`src/rtl/lstm_fxp_pkg.sv`:
```
// Shared fixed-point definitions for the LSTM datapath: default formats,
// the MAC control states and representable-range helpers.
package lstm_fxp_pkg;

    localparam int DEF_DATA_WIDTH  = 16;
    localparam int DEF_FRACT_WIDTH = 8;

    typedef enum logic {
        ACCUM = 1'b0,
        OUT   = 1'b1
    } mac_state_t;

    function automatic longint fxp_max(input int width);
        return (64'sd1 <<< (width - 1)) - 64'sd1;
    endfunction

    function automatic longint fxp_min(input int width);
        return -(64'sd1 <<< (width - 1));
    endfunction

endpackage

```
`src/rtl/fxp_narrow.sv`:
```
// Narrows a full-precision accumulator to the DATA_WIDTH result format.
// GATE_DOT_MAC_SAT_EN selects clamping with a sat flag; otherwise the result wraps.
module fxp_narrow
    import lstm_fxp_pkg::*;
#(
    parameter int IN_W        = 39,
    parameter int DATA_WIDTH  = DEF_DATA_WIDTH,
    parameter int FRACT_WIDTH = DEF_FRACT_WIDTH
) (
    input  logic [IN_W-1:0]       acc,
    output logic [DATA_WIDTH-1:0] data,
    output logic                  sat
);

`ifdef GATE_DOT_MAC_SAT_EN
    localparam logic signed [IN_W-1:0] MAX_V = IN_W'(fxp_max(DATA_WIDTH));
    localparam logic signed [IN_W-1:0] MIN_V = IN_W'(fxp_min(DATA_WIDTH));

    // Floor shift first, then clamp against the representable range.
    function automatic logic [DATA_WIDTH-1:0] narrow_data(input logic signed [IN_W-1:0] a);
        logic signed [IN_W-1:0] r;
        r = a >>> FRACT_WIDTH;
        if (r > MAX_V) begin
            return MAX_V[DATA_WIDTH-1:0];
        end else if (r < MIN_V) begin
            return MIN_V[DATA_WIDTH-1:0];
        end
        return r[DATA_WIDTH-1:0];
    endfunction

    function automatic logic narrow_sat(input logic signed [IN_W-1:0] a);
        logic signed [IN_W-1:0] r;
        r = a >>> FRACT_WIDTH;
        return (r > MAX_V) || (r < MIN_V);
    endfunction

    assign data = narrow_data($signed(acc));
    assign sat  = narrow_sat($signed(acc));
`else
    function automatic logic [DATA_WIDTH-1:0] narrow_data(input logic signed [IN_W-1:0] a);
        logic signed [IN_W-1:0] r;
        r = a >>> FRACT_WIDTH;
        return r[DATA_WIDTH-1:0];
    endfunction

    assign data = narrow_data($signed(acc));
    assign sat  = 1'b0;
`endif

endmodule

```
`src/rtl/gate_dot_mac.sv`:
```
// Streaming fixed-point dot product with bias for one LSTM gate pre-activation.
// Build with GATE_DOT_MAC_SAT_EN to clamp out-of-range results instead of wrapping.
module gate_dot_mac
    import lstm_fxp_pkg::*;
#(
    parameter  int DATA_WIDTH  = DEF_DATA_WIDTH,
    parameter  int FRACT_WIDTH = DEF_FRACT_WIDTH,
    parameter  int MAX_LEN     = 64,
    localparam int CNT_W       = $clog2(MAX_LEN + 1),
    localparam int ACC_W       = 2 * DATA_WIDTH + $clog2(MAX_LEN) + 1
) (
    input  logic                  clk,
    input  logic                  rst,
    input  logic                  in_valid,
    output logic                  in_ready,
    input  logic [DATA_WIDTH-1:0] in_x,
    input  logic [DATA_WIDTH-1:0] in_w,
    input  logic                  in_last,
    input  logic [DATA_WIDTH-1:0] in_bias,
    output logic                  out_valid,
    input  logic                  out_ready,
    output logic [DATA_WIDTH-1:0] out_data,
    output logic [CNT_W-1:0]      out_count,
    output logic                  out_len_err,
    output logic                  out_sat
);

    mac_state_t                  state_p0;
    logic signed [ACC_W-1:0]     acc_p0;
    logic [CNT_W-1:0]            count_p0;

    logic signed [2*DATA_WIDTH-1:0] product;
    logic signed [ACC_W-1:0]        bias_term;
    logic signed [ACC_W-1:0]        acc_next;
    logic [CNT_W-1:0]               count_next;
    logic                           vec_end;
    logic [DATA_WIDTH-1:0]          narrow_data;
    logic                           narrow_sat;

    assign in_ready  = (state_p0 == ACCUM);
    assign out_valid = (state_p0 == OUT);

    // Stage p0: full-precision multiply-accumulate; the bias enters on the first beat
    assign product    = (2*DATA_WIDTH)'($signed(in_w)) * (2*DATA_WIDTH)'($signed(in_x));
    assign bias_term  = ACC_W'($signed(in_bias)) <<< FRACT_WIDTH;
    assign acc_next   = (count_p0 == '0) ? ACC_W'(product) + bias_term
                                         : acc_p0 + ACC_W'(product);
    assign count_next = count_p0 + CNT_W'(1);
    assign vec_end    = in_last || (count_next == CNT_W'(MAX_LEN));

    fxp_narrow #(
        .IN_W        (ACC_W),
        .DATA_WIDTH  (DATA_WIDTH),
        .FRACT_WIDTH (FRACT_WIDTH)
    ) u_narrow (
        .acc  (acc_next),
        .data (narrow_data),
        .sat  (narrow_sat)
    );

    // Stage p1: result register loaded on the closing beat and held until consumed
    always_ff @(posedge clk) begin
        if (rst) begin
            state_p0    <= ACCUM;
            acc_p0      <= '0;
            count_p0    <= '0;
            out_data    <= '0;
            out_count   <= '0;
            out_len_err <= 1'b0;
            out_sat     <= 1'b0;
        end else begin
            case (state_p0)
                ACCUM: begin
                    if (in_valid) begin
                        acc_p0   <= acc_next;
                        count_p0 <= count_next;
                        if (vec_end) begin
                            state_p0    <= OUT;
                            out_data    <= narrow_data;
                            out_count   <= count_next;
                            out_len_err <= !in_last;
                            out_sat     <= narrow_sat;
                        end
                    end
                end
                OUT: begin
                    if (out_ready) begin
                        state_p0 <= ACCUM;
                        acc_p0   <= '0;
                        count_p0 <= '0;
                    end
                end
                default: state_p0 <= ACCUM;
            endcase
        end
    end

endmodule

```
`config.mk`:
```
export PLATFORM = ihp-sg13g2
export DESIGN_NAME = gate_dot_mac
export DESIGN_NICKNAME = d
export VERILOG_FILES = /design/src/rtl/lstm_fxp_pkg.sv /design/src/rtl/fxp_narrow.sv /design/src/rtl/gate_dot_mac.sv
export SDC_FILE = /design/constraint.sdc
export NUM_CORES = 1
export LEC_CHECK = 0
export BUFFER_PORTS_ARGS = -buffer_cell sg13g2_buf_2
export CAP_MARGIN = 20
export CORE_UTILIZATION = 25
export CTS_BUF_LIST = sg13g2_buf_4 sg13g2_buf_8 sg13g2_buf_16
export DETAILED_ROUTE_END_ITERATION = 10
export PLACE_DENSITY_LB_ADDON = 0.1
export SLEW_MARGIN = 5
export SYNTH_ARGS = -nofsm -noshare
export SYNTH_HDL_FRONTEND = slang
export SYNTH_SLANG_ARGS = --single-unit
```
`constraint.sdc`:
```
create_clock -name clk -period 4.65 [get_ports clk]
set_input_delay 0.6975 -clock clk [delete_from_list [all_inputs] [get_ports clk]]
set_output_delay 0.6975 -clock clk [all_outputs]
set_load 0.05 [all_outputs]
```
==> impl_metrics.tcl, run 1 <==
set metrics [dict create \
    nets 3296 \
    grt_pass1_vias 17317 \
    rsz0062_at_grt "true" \
    track_usage 0.0656 \
    cp_data_arrival_time_ps 5030 \
    synth-compound-area-share 0.203 \
    cap_violations 0 \
    layout_commonest_cell "buf_1" \
    fp.dieW_um 360 \
    stdcell_count 3241 \
    grt_pass1_wl_um 104000 \
    endpoint "acc_p0[23]" \
    clkSinkCount 56 \
    start_kind "input port" \
    hp-start "out_len_err" \
    die-area_mm2 0.129 \
    drt_iter0_drc 567 \
    finalSetupViolations 8 \
    dp_hpwl_um 58400 \
    setup_slack_ps -336 \
    io_buffer_count 78 \
    finalHoldViolations 0 \
    vias_per_cell 5.23 \
    taps 0 \
    wirelength_um 66900 \
    worstSkewPairLatency_ps 170 \
    avgSynthCellArea_um2 10.8 \
    slowest_stage "a221oi_1" \
    finalCritPeriodShare 1.07 \
    grt_max_degree 9 \
    crit_fanout 7 \
    clock_skew_ps 6.26 \
    rows 85 \
    synthMuxAreaShare 0.00344 \
    placed_cells 3139 \
    finalCriticalPeriod_ps 4990 \
    violations "setup timing" \
    cpPeakStageDelay_ps 220 \
    criticalPathCategory "in2reg" \
    root_buffer "buf_16" \
    yosysSeqAreaShare 0.104 \
    clockBufferDepth 2 \
    slew_viol_final 0 \
    clkTransAtPathRegs_ps 20 \
    synth_comb_area_leader "simple AND/OR/NAND/NOR gates" \
    ys_types 40 \
    layout_common_cells "buf_1, nand2_1, xnor2_1, o21ai_1, nor2_1" \
    status "finished, violations left" \
    netlist_area_mm2 0.0264 \
    n_antenna_cell 0 \
    initial_core_util 0.253 \
    numCtsBuffers 9 \
    setup.worst_path.end_class "flip-flop" \
    relSlewSlack 0.833 \
    worst_hold_slack_ps 287 \
    worst-r2r-cell-count 33 \
    grt_overflow 0 \
    yosys.area_share.simple 0.327 \
    worstMarginPinSlew_ps 418 \
    clock.fmax_mhz 201 \
    wl_per_cell_um 20.6 \
    r2r_start "acc_p0[1]" \
    antenna_found_initial 0 \
    route.detailed.drc 0 \
    htreeDepth 3 \
    io_pins 80 \
    cpMostUsedCell "a21oi_2" \
    yosysWarnings 1 \
    rrSetupSlack_ps 880 \
    fp.coreArea_mm2 0.104 \
    r2r_end "acc_p0[23]" \
    yosys_register_bits 56 \
    cts_tree "done" \
    die_height_um 360 \
    gp_congestion 0.472 \
    syn2layout_area_growth_pct 28.1 \
    syn_inst 2432 \
    hp-class "reg2reg" \
    first_pass_iters 4 \
    critical_path.startpoint "in_x[4]" \
    synth_xor_area_frac 0.266 \
    vias 16951 \
    drive_gt1_frac 0.0984 \
    ant_nets 0 \
    required_ps 4690 \
    drv_fanout 0 \
]
[cell families after synthesis]
| kind of cell | after synthesis |
|---|---|
| AOI/OAI and AO/OA | 537 |
| DFF | 56 |
| and+or+nand+nor | 1040 |
| buffers and inverters | 309 |
| xor gates and xnor gates | 483 |
| muxes | 5 |
| other | 2 |
[state kept, by name (all words and copies together) (netlist names)]
name         count
out_valid        1
out_len_err      1
acc_p0          24
out_data        16
out_count        7
count_p0         7
[final cells by class]
type	count	area (µm²)
clock buffers	9	408
tie cells	57	414
repair buffers	980	8420
inverters	74	403
flip-flops and latches	56	2740
multi-input cells	2065	21400
fillers	7376	70300
[timing repair]
action                                  4_1_cts  5_1_grt
cloned                                        0        0
setup buffers                                58       46
endpoints found under the setup margin       14       16
pin swaps                                    81      133
hold buffers                                  0        0
gates resized for setup                      56       87
[stage by stage]
step / instance area [µm²] / utilization / TNS [ps] / setup WS, ps
5_1_grt: 33800 / 0.324 / -7490 / -728
3_5_place_dp: 31800 / 0.305 / -7150 / -686
2_1_floorplan: 26900 / - / -594 / -135
3_3_place_gp: 31800 / 0.305 / -5490 / -600
4_1_cts: 32900 / 0.316 / -1990 / -304
6_report: 33800 / 0.324 / -2060 / -336
[cell usage after synthesis, drive strengths merged]
library cell / n / area, µm²
or4: 2 / 29.0
nor2b: 38 / 348
tiehi: 1 / 7.26
nor3: 25 / 234
nand2b: 47 / 426
and4: 10 / 147
nor2: 207 / 1520
dfrbpq: 56 / 2740
a21oi: 181 / 1690
a21o: 42 / 535
nand3b: 20 / 254
xnor2: 368 / 5340
nand2: 434 / 3170
xor2: 115 / 1670
and3: 12 / 152
a221oi: 32 / 464
nor4: 8 / 98.0
nand4: 26 / 283
buf: 235 / 2140
a22oi: 58 / 629
o21ai: 224 / 2030
inv: 74 / 403
and2: 83 / 753
mux2: 5 / 90.7
or3: 8 / 102
tielo: 1 / 7.26
nand3: 64 / 581
or2: 56 / 508
[per-layer routing]
| layer | routed length (µm) | track usage |
|---|---|---|
| Metal2 | 32600 | 0.138 |
| Metal3 | 33700 | 0.125 |
| Metal4 | 592 | 0 |
| Metal5 | 0 | 0 |
[worst min path at each step]
stage,slack [ps],cells past startpoint,endpoint
5_1_grt,300,2,out_len_err
3_5_place_dp,280,2,out_len_err
3_3_place_gp,280,2,out_len_err
2_1_floorplan,280,2,acc_p0[23]
4_1_cts,290,2,out_len_err
6_report,290,2,out_len_err
[critical path: cells and delay by family]
family / cells / cell delay (ps)
buffers and inverters: 5 / 520
xor gates and xnor gates: 3 / 430
and+or+nand+nor: 9 / 1070
AOI/OAI and AO/OA: 19 / 2290
Power of run 1 is not shown: default switching activity piles up to over one toggle a cycle in this logic, so the estimate is an artifact.
==> run 2, diff against run 1 <==
--- a/config.mk
+++ b/config.mk
@@ -5,6 +5,7 @@
 export SDC_FILE = /design/constraint.sdc
 export NUM_CORES = 1
 export LEC_CHECK = 0
+export ABC_CLOCK_PERIOD_IN_PS = 4650
 export BUFFER_PORTS_ARGS = -buffer_cell sg13g2_buf_2
 export CAP_MARGIN = 20
 export CORE_UTILIZATION = 25
@@ -14,4 +15,5 @@
 export SLEW_MARGIN = 5
 export SYNTH_ARGS = -nofsm -noshare
 export SYNTH_HDL_FRONTEND = slang
+export SYNTH_HIERARCHICAL = 1
 export SYNTH_SLANG_ARGS = --single-unit
==> run 2 against run 1 <==
Effect of this change:
- the flow finishes with violations (fanout limit, setup timing)
- clock-buffer cell count increased by 8
- sequential share of layout area decreased by 0.55 points
- area after synthesis increased by 10%
- synthesized cell count increased by 7.6%
- worst hold slack improved by 13 ps
- global-route usage increased by 0.49 points
- sequential cell count increased by 1
- via count increased by 11%
- non-clock buffer count increased by 193
- register-to-register slack got worse by 340 ps
- clock skew increased by 6.9 ps
- critical path type unchanged
- highest routed layer is now Metal5
==> impl_metrics.tcl, run 2 <==
set metrics [dict create \
    clockBufferDepth 2 \
    ant_nets 0 \
    clock_skew_ps 13.2 \
    cap_violations 0 \
    seq_area_mm2 0.00279 \
    root_buffer "buf_16" \
    rows 89 \
    syn_inst 2616 \
    hp-class "reg2reg" \
    fp.dieW_um 376 \
    gp_congestion 0.490 \
    first_pass_iters 5 \
    slowest_stage "a221oi_1" \
    numCtsBuffers 17 \
    violations "fanout limit, setup timing" \
    grt_overflow 0 \
    regMostFlops "acc_p0" \
    nets 3583 \
    avgSynthCellArea_um2 11.1 \
    finalHoldViolations 0 \
    route.detailed.drc 0 \
    syn2layout_area_growth_pct 26.8 \
    clkSinkCount 57 \
    grt_pass1_wl_um 121000 \
    top_regs "acc_p0 (24), out_data (16)" \
    fp.coreArea_mm2 0.114 \
    clkTransAtPathRegs_ps 20 \
    start_kind "input port" \
    drive_gt1_frac 0.100 \
    die-area_mm2 0.141 \
    required_ps 4740 \
    layout_commonest_cell "buf_1" \
    finalCritPeriodShare 1.12 \
    track_usage 0.0705 \
    vias 18764 \
    grt_max_degree 17 \
    yosysWarnings 4 \
    wirelength_um 76900 \
    rrSetupSlack_ps 540 \
    relSlewSlack 0.879 \
    status "finished, violations left" \
    setup_slack_ps -576 \
    cp_data_arrival_time_ps 5310 \
    multiInputGateArea_mm2 0.0226 \
    n_antenna_cell 0 \
    crit_fanout 4 \
    wl_per_cell_um 21.7 \
    cpPeakStageDelay_ps 200 \
    largest_reg_flops 24 \
    io_pins 80 \
    netlist_area_mm2 0.0291 \
    cpMostUsedCell "o21ai_1" \
    placed_cells 3385 \
    io_buffer_count 79 \
    worstMarginPinSlew_ps 303 \
    cts_tree "done" \
    taps 0 \
    layout_common_cells "buf_1, nand2_1, xnor2_1, o21ai_1, nor2_1" \
    ctsHoldBuffers 0 \
    drt_iter0_drc 654 \
    cp_num_cells 42 \
    initial_core_util 0.254 \
    antenna_found_initial 3 \
    grt_pass1_vias 19506 \
    hold_depth 2 \
    vias_per_cell 5.31 \
    rsz0062_at_grt "true" \
    worst-r2r-cell-count 35 \
    dp_hpwl_um 66900 \
    stdcell_count 3535 \
    worstSkewPairLatency_ps 220 \
    fillers 8142 \
    criticalPathCategory "in2reg" \
    die_height_um 376 \
    setup.worst_path.end_class "flip-flop" \
    htreeDepth 4 \
    crit_family "compound AO/OA/AOI/OAI gates" \
    finalCriticalPeriod_ps 5230 \
    clock.fmax_mhz 191 \
    finalSetupViolations 12 \
    slew_viol_final 0 \
    cp_num_buf_inv 10 \
    drv_fanout 1 \
]
==> run 2: cell count changes in the layout (fill, tap and decap cells not counted), moves of 20 or more <==
| cell | before | now |
|---|---|---|
| buf_2 | 160 | 189 |
| nand4_1 | 26 | 58 |
| xnor2_1 | 368 | 347 |
| xor2_1 | 115 | 139 |
| buf_1 | 761 | 914 |
| nand2_1 | 398 | 378 |
| a22oi_1 | 58 | 90 |
| a21o_1 | 40 | 63 |
==> run 2: final cells by class <==
cell class | count | area share
inverter | 71 | 0.0108
clock buffer | 17 | 0.0209
clock inverter | 7 | 0.00103
sequential | 57 | 0.0758
multi-input combinational | 2152 | 0.613
tie | 58 | 0.0114
timing repair buffer | 1173 | 0.267
==> run 2: routing by layer <==
| layer | wire length [µm] | track usage |
|---|---|---|
| Metal2 | 39900 | 0.163 |
| Metal3 | 35600 | 0.121 |
| Metal4 | 1330 | 0.00146 |
| Metal5 | 43 | 0 |
==> run 2: worst paths after layout <==
path / from / to
max: in_x[3] / out_data[15]
min: out_data[13] / out_data[13]
max reg2reg: acc_p0[1] / out_data[15]
min reg2reg: out_data[13] / out_data[13]
==> run 2: worst min-delay path, stage by stage (launching register included) <==
cell,delay (ps)
dfrbpq_1,170
nand2_1,40
a21oi_1,50
==> run 2: timing repair <==
item / 4_1_cts / 5_1_grt
setup buffers: 161 / 11
pin swaps: 148 / 67
resized for setup: 155 / 19
setup endpoints to repair: 12 / 21
==> run 2: per-stage QoR <==
stage                     TNS [ps]   util  instance area, µm²  hold slack, ps  worst slack (ps)
after global routing        -10160  0.322               36800             317              -998
final                        -4620  0.322               36800             301              -576
after global placement       -7660  0.298               34100             282              -841
after detailed placement     -8770  0.298               34100             296              -918
after floorplan              -1550      -               29600             292              -405
after CTS                    -4580  0.323               37000             303              -387
Power of run 2 is left out for the same reason.
==> run 3, diff against run 2 <==
--- a/config.mk
+++ b/config.mk
@@ -5,7 +5,7 @@
 export SDC_FILE = /design/constraint.sdc
 export NUM_CORES = 1
 export LEC_CHECK = 0
-export ABC_CLOCK_PERIOD_IN_PS = 4650
+export ABC_CLOCK_PERIOD_IN_PS = 4300
 export BUFFER_PORTS_ARGS = -buffer_cell sg13g2_buf_2
 export CAP_MARGIN = 20
 export CORE_UTILIZATION = 25
==> constraint.sdc (replaced) <==
create_clock -name clk -period 4.3 [get_ports clk]
set_input_delay 0.645 -clock clk [delete_from_list [all_inputs] [get_ports clk]]
set_output_delay 0.645 -clock clk [all_outputs]
set_load 0.05 [all_outputs]
==> run 3 against run 2 <==
Effect of this change:
- the flow still finishes with violations (fanout limit, setup timing)
- sequential cell count is the same
- non-clock buffer count grew 85
- final area is 2.3% higher
- clock-buffer cell count stayed put
- worst hold slack worse by 9.4 ps
- critical endpoint is now out_data[14]
- highest routed layer unchanged
==> impl_metrics.tcl, run 3 (synthesis gave the netlist of run 2 again) <==
set metrics [dict create \
    htreeDepth 4 \
    finalCritPeriodShare 1.23 \
    nets 3668 \
    clock_skew_ps 18.0 \
    initial_core_util 0.254 \
    cap_violations 0 \
    rsz0062_at_grt "true" \
    track_usage 0.0714 \
    layout_commonest_cell "buf_1" \
    relSlewSlack 0.880 \
    clkSinkCount 57 \
    hp-class "reg2reg" \
    cpPeakStageDelay_ps 240 \
    grt_pass1_vias 19797 \
    stdcell_count 3620 \
    ant_nets 0 \
    ctsHoldBuffers 0 \
    clockBufferDepth 2 \
    drv_fanout 1 \
    grt_overflow 0 \
    wirelength_um 78400 \
    wl_metal2_um 40500 \
    syn2layout_area_growth_pct 29.8 \
    pre_cts_ws_ps -1180 \
    layout_common_cells "buf_1, nand2_1, xnor2_1, o21ai_1, buf_2" \
    regMostFlops "acc_p0" \
    grt_max_degree 17 \
    finalHoldViolations 0 \
    clkTransAtPathRegs_ps 20 \
    crit_fanout 5 \
    largest_reg_flops 24 \
    slowest_stage "mux2_2" \
    vias_per_cell 5.36 \
    numCtsBuffers 17 \
    top_regs "acc_p0 (24), out_data (16)" \
    route.detailed.drc 0 \
    finalCriticalPeriod_ps 5290 \
    vias 19391 \
    finalSetupTns_ps -12000 \
    violations "fanout limit, setup timing" \
    grt_pass1_wl_um 124000 \
    start_kind "input port" \
    dr.max_layer_used "Metal5" \
    clock.fmax_mhz 189 \
    fp.coreArea_mm2 0.114 \
    antenna_found_initial 2 \
    io_buffer_count 79 \
    gp_congestion 0.488 \
    slew_viol_final 0 \
    cp_data_arrival_time_ps 5390 \
    status "finished, violations left" \
    utilization 0.329 \
    setup_slack_ps -990 \
    taps 0 \
    rows 89 \
    dr_wl_metal4_um 1520 \
    first_pass_iters 5 \
    criticalPathCategory "in2reg" \
    worstSkewPairLatency_ps 220 \
    placed_cells 3424 \
    n_antenna_cell 0 \
    fp.dieW_um 376 \
    io_pins 80 \
    worstMarginPinSlew_ps 300 \
    die-area_mm2 0.141 \
    finalSetupViolations 20 \
    required_ps 4390 \
    drt_iter0_drc 734 \
    wl_per_cell_um 21.7 \
    fillers 8057 \
    drive_gt1_frac 0.104 \
    rrSetupSlack_ps 280 \
    root_buffer "buf_16" \
    route.metal3.wl_um 36400 \
    cts_tree "done" \
    dp_hpwl_um 66900 \
    setup.worst_path.end_class "flip-flop" \
    cpMostUsedCell "o21ai_1" \
    die_height_um 376 \
]
run 3: layout make-up:
type / instances / area, µm² / share of cell area
Multi-Input combinational cell: 2152 / 22700 / 0.602
Timing Repair Buffer: 1258 / 10600 / 0.281
Sequential cell: 57 / 2790 / 0.0741
Clock buffer: 17 / 771 / 0.0205
Tie cell: 58 / 421 / 0.0112
Inverter: 71 / 399 / 0.0106
Clock inverter: 7 / 38.1 / 0.00101
run 3: repair_timing:
item / in CTS / in global routing
setup endpoints to repair: 18 / 28
pin swaps: 116 / 142
setup buffers: 166 / 102
gates resized for setup: 99 / 91
run 3: worst paths after layout:
path / start / depth (start not counted) / to
setup / recovery: in_x[1] / 40 / out_data[14]
hold / removal: out_len_err / 2 / out_len_err
setup reg to reg: acc_p0[0] / 35 / out_data[15]
hold reg to reg: out_len_err / 2 / out_len_err
run 3: layer usage:
layer,up-vias,global-route usage
Metal2,8533,0.166
Metal5,-,0
Metal1,10590,-
Metal4,4,0.000921
Metal3,264,0.122
run 3: critical path, delay by kind of cell:
| kind | cells | cell delay (ps) |
|---|---|---|
| AOI/OAI and AO/OA | 21 | 2350 |
| xor gates and xnor gates | 3 | 370 |
| and+or+nand+nor | 7 | 920 |
| muxes | 1 | 240 |
| buffers and inverters | 8 | 870 |
run 3: metrics by stage:
| step | area, µm² | hold WS (ps) |
|---|---|---|
| finish | 37700 | 291 |
| global route | 37700 | 310 |
| CTS | 37100 | 298 |
| detailed placement | 34500 | 290 |
| global placement | 34500 | 276 |
| floorplan | 29600 | 292 |
Power of run 3 is left out for the same reason.
